--- src/rtl/led_sequencer_pkg.sv ---
// led_seq_pkg: shared encodings for the LED sequencer.
//   - mode encodings (COUNT / SHIFT / BOUNCE / BLINK)
//   - reset value of the speed register
//   - initial LED pattern for each mode, plus a lookup helper
package led_seq_pkg;

    localparam logic [1:0] MODE_COUNT  = 2'd0;
    localparam logic [1:0] MODE_SHIFT  = 2'd1;
    localparam logic [1:0] MODE_BOUNCE = 2'd2;
    localparam logic [1:0] MODE_BLINK  = 2'd3;

    localparam logic [1:0] SPEED_RESET = 2'd2;

    localparam logic [3:0] INIT_COUNT  = 4'b0000;
    localparam logic [3:0] INIT_SHIFT  = 4'b0001;
    localparam logic [3:0] INIT_BOUNCE = 4'b0001;
    localparam logic [3:0] INIT_BLINK  = 4'b0000;

    // Bounce direction bit: up means the lit LED moves towards led[3].
    localparam logic DIR_UP   = 1'b1;
    localparam logic DIR_DOWN = 1'b0;

    // Pattern loaded into the LED bank when a mode is entered.
    function automatic logic [3:0] init_pattern(input logic [1:0] m);
        logic [3:0] p;
        case (m)
            MODE_COUNT:  p = INIT_COUNT;
            MODE_SHIFT:  p = INIT_SHIFT;
            MODE_BOUNCE: p = INIT_BOUNCE;
            MODE_BLINK:  p = INIT_BLINK;
            default:     p = INIT_COUNT;
        endcase
        return p;
    endfunction

endpackage

--- src/rtl/led_sequencer_btn_debounce.sv ---
// btn_debounce: 2-flop synchroniser, level debouncer and rising-edge pulse
// for one raw push button.
//   clk    : clock, rising edge
//   rst_n  : synchronous active-low reset
//   btn    : raw asynchronous button level, active high
//   press  : one-cycle pulse when the accepted level rises
// A clean raw rise yields the pulse 2 + DEBOUNCE_CYCLES + 1 cycles later.
module btn_debounce #(
    parameter int DEBOUNCE_CYCLES = 1_000_000
) (
    input  logic clk,
    input  logic rst_n,
    input  logic btn,
    output logic press
);

    localparam int CW = $clog2(DEBOUNCE_CYCLES + 1);
    localparam logic [CW-1:0] CNT_MAX = CW'(DEBOUNCE_CYCLES);

    logic          sync1_r;
    logic          sync2_r;
    logic          level_r;
    logic          press_r;
    logic [CW-1:0] cnt_r;

    // Synchronise, count stable cycles of a differing level, accept and pulse.
    always_ff @(posedge clk) begin
        if (!rst_n) begin
            sync1_r <= 1'b0;
            sync2_r <= 1'b0;
            level_r <= 1'b0;
            press_r <= 1'b0;
            cnt_r   <= {CW{1'b0}};
        end else begin
            sync1_r <= btn;
            sync2_r <= sync1_r;
            press_r <= 1'b0;
            if (sync2_r != level_r) begin
                if (cnt_r == CNT_MAX) begin
                    level_r <= sync2_r;
                    cnt_r   <= {CW{1'b0}};
                    // Only an accepted rise is a press; releases are silent.
                    press_r <= sync2_r;
                end else begin
                    cnt_r <= cnt_r + CW'(1);
                end
            end else begin
                cnt_r <= {CW{1'b0}};
            end
        end
    end

    assign press = press_r;

endmodule

--- src/rtl/led_sequencer.sv ---
// led_sequencer: owner of the 4-LED bank. Runs a tick-rate counter and steps
// the LEDs through one of four patterns, controlled by three debounced buttons.
//   CLK100MHZ : board clock, rising edge
//   rst_n     : synchronous active-low reset
//   btn_mode  : raw button, press advances the mode
//   btn_speed : raw button, press advances the speed (period = TICK_BASE << speed)
//   btn_pause : raw button, press toggles pause
//   led       : current pattern (registered)
//   mode      : current mode (registered)
//   tick      : one-cycle pulse coincident with each pattern advance (registered)
module led_sequencer
    import led_seq_pkg::*;
#(
    parameter int DEBOUNCE_CYCLES = 1_000_000,
    parameter int TICK_BASE       = 12_500_000
) (
    input  logic       CLK100MHZ,
    input  logic       rst_n,
    input  logic       btn_mode,
    input  logic       btn_speed,
    input  logic       btn_pause,
    output logic [3:0] led,
    output logic [1:0] mode,
    output logic       tick
);

    logic        mode_press_s;
    logic        speed_press_s;
    logic        pause_press_s;

    logic [3:0]  led_r;
    logic [1:0]  mode_r;
    logic        tick_r;
    logic [1:0]  speed_r;
    logic        paused_r;
    logic        dir_r;
    logic [26:0] cnt_r;

    logic [26:0] last_s;
    logic        terminal_s;
    logic        active_s;
    logic [1:0]  mode_inc_s;
    logic [3:0]  led_next_s;
    logic        dir_next_s;

    btn_debounce #(.DEBOUNCE_CYCLES(DEBOUNCE_CYCLES)) u_db_mode (
        .clk(CLK100MHZ), .rst_n(rst_n), .btn(btn_mode), .press(mode_press_s)
    );
    btn_debounce #(.DEBOUNCE_CYCLES(DEBOUNCE_CYCLES)) u_db_speed (
        .clk(CLK100MHZ), .rst_n(rst_n), .btn(btn_speed), .press(speed_press_s)
    );
    btn_debounce #(.DEBOUNCE_CYCLES(DEBOUNCE_CYCLES)) u_db_pause (
        .clk(CLK100MHZ), .rst_n(rst_n), .btn(btn_pause), .press(pause_press_s)
    );

    // Terminal count, run enable and next mode.
    always_comb begin
        last_s     = (27'(TICK_BASE) << speed_r) - 27'd1;
        terminal_s = (cnt_r == last_s);
        // A pause press cycle never counts, so entering pause at the terminal
        // count holds period-1 and resuming waits one cycle before running.
        active_s   = !paused_r && !pause_press_s;
        mode_inc_s = mode_r + 2'd1;
    end

    // Next pattern and bounce direction for the current mode.
    always_comb begin
        led_next_s = led_r;
        dir_next_s = dir_r;
        case (mode_r)
            MODE_COUNT:  led_next_s = led_r + 4'd1;
            MODE_SHIFT:  led_next_s = {led_r[2:0], led_r[3]};
            MODE_BOUNCE: begin
                if (dir_r == DIR_UP) begin
                    led_next_s = {led_r[2:0], 1'b0};
                    // Turn as soon as an end is reached so it shows only once.
                    if (led_r == 4'b0100) begin
                        dir_next_s = DIR_DOWN;
                    end else begin
                        dir_next_s = DIR_UP;
                    end
                end else begin
                    led_next_s = {1'b0, led_r[3:1]};
                    if (led_r == 4'b0010) begin
                        dir_next_s = DIR_UP;
                    end else begin
                        dir_next_s = DIR_DOWN;
                    end
                end
            end
            MODE_BLINK:  led_next_s = ~led_r;
            default:     led_next_s = led_r;
        endcase
    end

    // Tick counter, pattern register and mode/speed/pause control.
    always_ff @(posedge CLK100MHZ) begin
        if (!rst_n) begin
            led_r    <= 4'b0000;
            mode_r   <= MODE_COUNT;
            tick_r   <= 1'b0;
            speed_r  <= SPEED_RESET;
            paused_r <= 1'b0;
            dir_r    <= DIR_UP;
            cnt_r    <= 27'd0;
        end else begin
            tick_r <= 1'b0;
            if (pause_press_s) begin
                paused_r <= ~paused_r;
            end
            // Mode/speed presses win over a coincident terminal count.
            if (mode_press_s || speed_press_s) begin
                cnt_r <= 27'd0;
                if (mode_press_s) begin
                    mode_r <= mode_inc_s;
                    led_r  <= init_pattern(mode_inc_s);
                    dir_r  <= DIR_UP;
                end
                if (speed_press_s) begin
                    speed_r <= speed_r + 2'd1;
                end
            end else if (active_s) begin
                if (terminal_s) begin
                    cnt_r  <= 27'd0;
                    led_r  <= led_next_s;
                    dir_r  <= dir_next_s;
                    tick_r <= 1'b1;
                end else begin
                    cnt_r <= cnt_r + 27'd1;
                end
            end
        end
    end

    assign led  = led_r;
    assign mode = mode_r;
    assign tick = tick_r;

endmodule

--- config.mk ---
export PLATFORM = ihp-sg13g2
export DESIGN_NAME = led_sequencer
export DESIGN_NICKNAME = d
export VERILOG_FILES = /design/src/rtl/led_sequencer_pkg.sv /design/src/rtl/led_sequencer_btn_debounce.sv /design/src/rtl/led_sequencer.sv
export SDC_FILE = /design/constraint.sdc
export NUM_CORES = 1
export LEC_CHECK = 0
export ABC_AREA = 1
export BUFFER_PORTS_ARGS = -buffer_cell sg13g2_buf_2
export CAP_MARGIN = 20
export CORE_MARGIN = 17
export CORE_UTILIZATION = 50
export DETAILED_ROUTE_END_ITERATION = 8
export GPL_ROUTABILITY_DRIVEN = 1
export PLACE_DENSITY = 0.66
export SYNTH_ARGS = -nofsm -noshare
export SYNTH_HDL_FRONTEND = slang
export SYNTH_SLANG_ARGS = --single-unit
--- constraint.sdc ---
create_clock -name CLK100MHZ -period 4.95 [get_ports CLK100MHZ]
set_clock_uncertainty 0.2 [all_clocks]
set_input_delay 0.99 -clock CLK100MHZ [delete_from_list [all_inputs] [get_ports CLK100MHZ]]
set_output_delay 0.99 -clock CLK100MHZ [all_outputs]
set_load 0.01 [all_outputs]
==> flow_summary_export.csv, run 1 <==
group,metric,value,unit
logic_synthesis,synthesis.area,0.0101,sq mm
place,place.port_buffers,11,
global_routing,antenna_found_initial,0,
final_layout,nets,816,
power_and_ir_drop,ir_drop,1.69,mV
sta,relSlewSlack,0.870,
drt,via_per_inst,5.54,
clocking,cts_tree,"done",
sta,worst_pin_slew,0.325,ns
power_and_ir_drop,powerDensity,167,mW/mm^2
drt,drt_iter0_markers,204,
clocking,post_cts_resized,0,
worst_setup_path,crit_fanout,8,
logic_synthesis,synth_cell_types,29,
power_and_ir_drop,leakagePower,553,nW
global_routing,grt_pass1_wl,24800,um
sta,hold_slack,0.0501,ns
floorplan,num_rows,37,
power_and_ir_drop,netSwitchingPower,264,uW
sta,fmax,474,MHz
clocking,numCtsBuffers,17,
place,gp_congestion,0.451,
clocking,clkTransAtPathRegs,0.03,ns
worst_setup_path,crit_path_frequent_cell,"buf_1",
clocking,clock-sinks,110,
final_layout,finalInstanceArea,0.0117,sq mm
clocking,cts_hold_buf,0,
power_and_ir_drop,power_frac_comb,0.012,
power_and_ir_drop,finalPower,1.96,mW
place,dp_hpwl,11200,um
clocking,clockBufferDepth,2,
final_layout,syn2layout_area_growth,16.4,%
drt,wl_metal3,6040,um
power_and_ir_drop,switching_share,0.135,
logic_synthesis,synth-seq-cells,110,
power_and_ir_drop,p_clk_frac,0.372,
run_status,status,"complete, but fails checks",
drt,dr.pass1.iters,4,
drt,wl_metal2,8190,um
worst_setup_path,cp_slowest_cell,"nor2_1",
drt,dr_total_vias,4495,
global_routing,grt_max_degree,17,
floorplan,start_util,0.508,
final_layout,multi_input_area,0.00404,sq mm
logic_synthesis,yosysWarningCount,1,
logic_synthesis,synth_compound_area_frac,0.0504,
power_and_ir_drop,pwr-share-seq,0.616,
clocking,worstSkewPairLatency,0.31,ns
logic_synthesis,synth.area.top_cells,"dfrbpq_1 (54%), nor2_1 (7.9%), nor3_1 (7.4%)",
worst_setup_path,max_stage_delay,0.24,ns
sta,min_period_over_period,0.426,
drt,wl_per_cell,18.0,um
logic_synthesis,synth_top_area_cell,"dfrbpq_1",
place,dp_cells,792,
final_layout,drive_above_1_share,0.0727,
worst_setup_path,critPathKind,"reg2reg",
worst_setup_path,setup.worst_path.start,"speed_r[1]",
final_layout,fillers,1076,
floorplan,n_tap_cell,0,
clocking,cts_setup_buffers,0,
run_status,violations,"fanout limit",
worst_setup_path,crit_family,"simple AND/OR/NAND/NOR gates",
sta,drv_fanout,1,
final_layout,diodes,0,
hold_path,hold_class,"reg2reg",
power_and_ir_drop,p_int,1.69,mW
floorplan,coreArea,0.0198,sq mm
logic_synthesis,synth_mux_area_frac,0,
sta,setup_violations,0,
drt,dr_wl_metal4,365,um
floorplan,die_h,176,um
logic_synthesis,synth-xor-area-share,0.00865,
drt,postRouteAntennaNets,0,
final_layout,seqCellArea,0.00539,sq mm
floorplan,io_pins,12,
logic_synthesis,synth-simple-area-share,0.342,
sta,rsz0062_at_grt,"no",
sta,period_minus_slack,2.11,ns
clocking,cts-root-buf,"buf_8",
clocking,htreeDepth,4,
global_routing,grt_pass1_vias,4406,
logic_synthesis,netlist_instances,672,
drt,drc,0,
sta,setup_tns,0,ns
worst_setup_path,end_kind,"flop",
logic_synthesis,ys.flop_type,"dfrbpq_1",
worst_setup_path,path_buf_inv,5,
global_routing,globalRouteOverflowTotal,0,
logic_synthesis,synth-seq-area-share,0.535,
worst_setup_path,worstReg2RegStart,"speed_r[1]",
floorplan,die_w,176,um
worst_setup_path,cp.arrival,2.09,ns
hold_path,min_from,"u_db_pause.sync1_r",
worst_setup_path,crit_chain,"buf_1 -> nor2_1 -> xnor2_1 -> inv_1 -> nor4_1 -> and3_1 -> nor2_1 -> inv_1 -> buf_1 -> buf_1 -> nor3_1",
logic_synthesis,synth_area_per_cell,15.0,sq um
worst_setup_path,cp-start-kind,"flop",
run,maxCapViolations,0,
place,postPlaceCellArea,0.0110,sq mm
final_layout,stdcell_count,811,
logic_synthesis,synth_comb_area_leader,"simple AND/OR/NAND/NOR gates",
logic_synthesis,yosysTopAreaCellShare,0.535,
floorplan,die-area,0.0309,sq mm
drt,totalWireLength,14600,um
sta,drv_slew,0,
global_routing,grtUsageTotal,0.0667,
sta,final_hold_viol_count,0,
worst_setup_path,required,4.93,ns
## worst paths after layout
path / depth (start not counted) / slack, ns / to
worst max-delay path: 11 / 2.84 / cnt_r[6]
worst min-delay path: 2 / 0.05 / u_db_pause.sync2_r
worst max register to register: 11 / 2.84 / cnt_r[6]
worst min register to register: 2 / 0.05 / u_db_pause.sync2_r
## cell usage in the layout, fill, tap and decap left out, types with 5 or more instances in the layout
cell,n
nand4_1,15
nor2b_1,13
a21oi_1,20
buf_1,14
dfrbpq_1,110
nor3_1,82
buf_2,11
nand3_1,33
nand2_2,6
nor2_1,110
tiehi,110
nor4_1,11
and2_1,5
a22oi_1,5
buf_16,16
nand2b_1,5
o21ai_1,27
nand2_1,76
inv_1,97
nor3_2,16
nand3b_1,6
## metal layers
layer,share of wire,global-route usage
Metal2,0.56,0.173
Metal3,0.41,0.102
Metal4,0.025,0
Metal5,0.00014,0
## cells in the mapped netlist (2+ instances only)
cell,count
a21oi_1,20
a22oi_1,5
and2_1,5
and3_1,2
and4_1,3
buf_1,14
dfrbpq_1,110
inv_1,95
inv_2,2
nand2_1,76
nand2_2,6
nand2b_1,5
nand2b_2,2
nand3_1,33
nand3b_1,6
nand4_1,15
nor2_1,110
nor2_2,3
nor2b_1,13
nor2b_2,2
nor3_1,82
nor3_2,16
nor4_1,11
o21ai_1,27
xnor2_1,2
xor2_1,4
## per-stage QoR
stage | util | setup slack (ns)
finish | 0.592 | 2.84
global route | 0.592 | 2.65
detailed placement | 0.553 | 2.53
global placement | 0.553 | 2.61
floorplan | - | 2.87
CTS | 0.592 | 2.84
## state kept, by name, indices dropped and copies added (netlist names), 2 cells and up
| signal | cells |
|---|---|
| mode | 2 |
| u_db_mode.cnt_r | 20 |
| cnt_r | 27 |
| led | 4 |
| u_db_pause.cnt_r | 20 |
| speed_r | 2 |
| u_db_speed.cnt_r | 20 |
## area by class of cell
class                           count  share of cell area
Sequential cell                   110               0.460
Multi-Input combinational cell    450               0.345
Tie cell                          110              0.0681
Clock buffer                       17              0.0639
Inverter                           97              0.0454
Timing Repair Buffer               25              0.0172
Clock inverter                      2            0.000929
## cell families after synthesis
group / after synthesis
compound gates: 54
xor+xnor: 6
buf+inv: 111
flops: 110
other cells: 1
simple gates: 390
## power groups by stage
stage	Clock (mW)	Combinational, mW	Sequential, mW
3_3_place_gp	0	0.0218	1.22
6_report	0.729	0.0232	1.21
5_1_grt	0.777	0.0272	1.21
4_1_cts	0.747	0.0221	1.21
3_5_place_dp	0	0.0220	1.22
2_1_floorplan	0	0.0177	1.22
## tightest hold or removal path, delay by kind of cell, from the launching register on
| family | cells | cell delay [ns] |
|---|---|---|
| DFF | 1 | 0.16 |
| and+or+nand+nor | 1 | 0.03 |
| buffers and inverters | 1 | 0.02 |
Power figures use the tool's default switching activity.
==> run 2, diff against run 1 <==
==> constraint.sdc (replaced) <==
create_clock -name CLK100MHZ -period 2 [get_ports CLK100MHZ]
set_clock_uncertainty 0.2 [all_clocks]
set_input_delay 0.4 -clock CLK100MHZ [delete_from_list [all_inputs] [get_ports CLK100MHZ]]
set_output_delay 0.4 -clock CLK100MHZ [all_outputs]
set_load 0.01 [all_outputs]
==> run 2 against run 1 <==
  * The flow finishes with violations (fanout limit, setup timing)
  * Non-clock buffer count rose by 46
  * Fmax rose by 5.1%
  * Hold slack got worse by 0.0011 ns
  * First-iteration DRC count fell by 6.4%
  * Utilization rose by 2.0 points
==> flow_summary_export.csv, run 2 (synthesized netlist as in run 1, its figures left out) <==
group,metric,value,unit
floorplan,die-area,0.0309,sq mm
clocking,htreeDepth,4,
sta,worst_pin_slew,0.222,ns
sta,setup_ws,-0.00787,ns
drt,totalWireLength,15100,um
global_routing,grt_pass1_vias,4492,
worst_setup_path,setup.worst_path.start,"u_db_speed.cnt_r[1]",
hold_path,min_from,"btn_pause",
worst_setup_path,crit_fanout,4,
final_layout,drive_above_1_share,0.0922,
floorplan,n_tap_cell,0,
worst_setup_path,worstReg2RegStart,"u_db_speed.cnt_r[1]",
place,gp_congestion,0.456,
drt,drc,0,
clocking,cts_hold_buf,0,
global_routing,grt_busiest_layer,"Metal2",
sta,drv_slew,0,
clocking,clock-sinks,110,
power_and_ir_drop,ir_drop,10.6,mV
sta,relSlewSlack,0.911,
worst_setup_path,critPathKind,"reg2reg",
sta,rsz0062_at_grt,"yes",
global_routing,grt_pass1_wl,24800,um
power_and_ir_drop,finalPower,4.84,mW
sta,min_period_over_period,1.00,
worst_setup_path,cp_slowest_cell,"nand4_1",
drt,via_per_inst,5.49,
global_routing,antenna_found_initial,0,
clocking,clockBufferDepth,2,
worst_setup_path,cp-start-kind,"flop",
place,dp_cells,805,
final_layout,mostFrequentLayoutCells,"tiehi (110), nor2_1 (106), dfrbpq_1 (103)",
sta,final_hold_viol_count,0,
place,postPlaceCellArea,0.0111,sq mm
sta,setup_tns,-0.0146,ns
floorplan,die_w,176,um
floorplan,die_h,176,um
clocking,worstSkewPairLatency,0.30,ns
drt,drt_iter0_markers,191,
floorplan,num_rows,37,
worst_setup_path,cp.arrival,1.98,ns
final_layout,fillers,1086,
global_routing,metal4_usage,0.00102,
place,place.port_buffers,11,
worst_setup_path,rr_worst_depth,11,
sta,drv_fanout,1,
power_and_ir_drop,switching_share,0.134,
sta,period_minus_slack,2.01,ns
final_layout,finalInstanceArea,0.0121,sq mm
worst_setup_path,crit_path_frequent_cell,"nor3_2",
hold_path,hold_class,"in2reg",
worst_setup_path,max_stage_delay,0.20,ns
final_layout,syn2layout_area_growth,20.3,%
run,maxCapViolations,0,
power_and_ir_drop,p_int,4.20,mW
sta,setup_violations,3,
power_and_ir_drop,p_clk_frac,0.371,
run_status,violations,"fanout limit, setup timing",
clocking,clkTransAtPathRegs,0.03,ns
global_routing,grt_max_degree,17,
final_layout,layout_commonest_cell,"tiehi",
power_and_ir_drop,powerDensity,400,mW/mm^2
place,dp_hpwl,11200,um
hold_path,holdPathEnd,"u_db_pause.sync1_r",
clocking,cts-root-buf,"buf_8",
drt,dr_total_vias,4708,
worst_setup_path,crit_chain,"nand2_2 -> nor3_2 -> nand4_1 -> nor3_2 -> nand3_1 -> nor3_2 -> nand3_1 -> nor3_2 -> buf_2 -> o21ai_1 -> nor2b_1",
floorplan,start_util,0.508,
drt,dr.pass1.iters,5,
global_routing,use_metal2,0.171,
drt,postRouteAntennaNets,0,
final_layout,utilization,0.612,
power_and_ir_drop,pwr-share-seq,0.617,
run_status,status,"complete, but fails checks",
final_layout,largest_register,"cnt_r",
floorplan,io_pins,12,
worst_setup_path,regToRegEndpoint,"u_db_speed.cnt_r[18]",
global_routing,grtUsageTotal,0.0672,
final_layout,stdcell_count,857,
global_routing,globalRouteOverflowTotal,0,
power_and_ir_drop,netSwitchingPower,647,uW
power_and_ir_drop,leakagePower,525,nW
power_and_ir_drop,power_frac_comb,0.012,
worst_setup_path,required,1.97,ns
drt,wl_per_cell,17.6,um
floorplan,coreArea,0.0198,sq mm
worst_setup_path,r2r_setup_slack,-0.008,ns
clocking,cts_tree,"done",
worst_setup_path,end_kind,"flop",
sta,fmax,498,MHz
global_routing,use_metal3,0.105,
hold_path,hold_depth,3,
final_layout,diodes,0,
final_layout,largest_register_ffs,27,
final_layout,nets,862,
clocking,numCtsBuffers,17,
## run 2: power by group through the flow
stage / clock (mW) / combinational [mW] / sequential (mW)
2_1_floorplan: 0 / 0.0437 / 3.01
3_3_place_gp: 0 / 0.0553 / 3.01
3_5_place_dp: 0 / 0.0556 / 3.02
4_1_cts: 1.84 / 0.0557 / 2.99
5_1_grt: 1.92 / 0.0695 / 2.99
6_report: 1.80 / 0.0590 / 2.99
## run 2: cell type report
cell class,instances,area [sq um],area share
Clock inverter,2,10.9,0.000899
Multi-Input combinational cell,450,4080,0.337
Timing Repair Buffer,71,541,0.0446
Clock buffer,17,749,0.0619
Inverter,97,535,0.0442
Sequential cell,110,5400,0.446
Tie cell,110,798,0.0659
## run 2: worst max path at each step
stage / end / cells past startpoint
final: u_db_speed.cnt_r[18] / 11
after global routing: u_db_speed.cnt_r[17] / 12
after CTS: u_db_speed.cnt_r[19] / 11
after detailed placement: u_db_pause.cnt_r[19] / 11
after global placement: u_db_speed.cnt_r[17] / 11
after floorplan: u_db_mode.cnt_r[18] / 11
## run 2: repair_timing
action,CTS,global route
endpoints found under the setup margin,2,37
pin swaps,1,32
setup buffers,1,32
resized for setup,0,17
## run 2: routing by layer
metal | vias up | share of wire | wire length (um)
Metal5 | - | 0 | 0
Metal4 | 0 | 0.031 | 470
Metal3 | 109 | 0.42 | 6330
Metal2 | 2050 | 0.55 | 8250
Metal1 | 2549 | - | -
## run 2: per-stage QoR
stage                     worst slack, ns  hold WS (ns)
after floorplan                     0.246        0.0412
after global placement              0.108        0.0486
after detailed placement           0.0105        0.0467
after CTS                          0.0266        0.0308
after global routing               -0.144        0.0245
final                            -0.00787        0.0490
## run 2: critical path: cells and delay by family (launching register included)
family | cells | cell delay [ns]
AOI/OAI and AO/OA | 1 | 0.06
buffers and inverters | 1 | 0.12
DFF | 1 | 0.19
and+or+nand+nor | 9 | 1.30
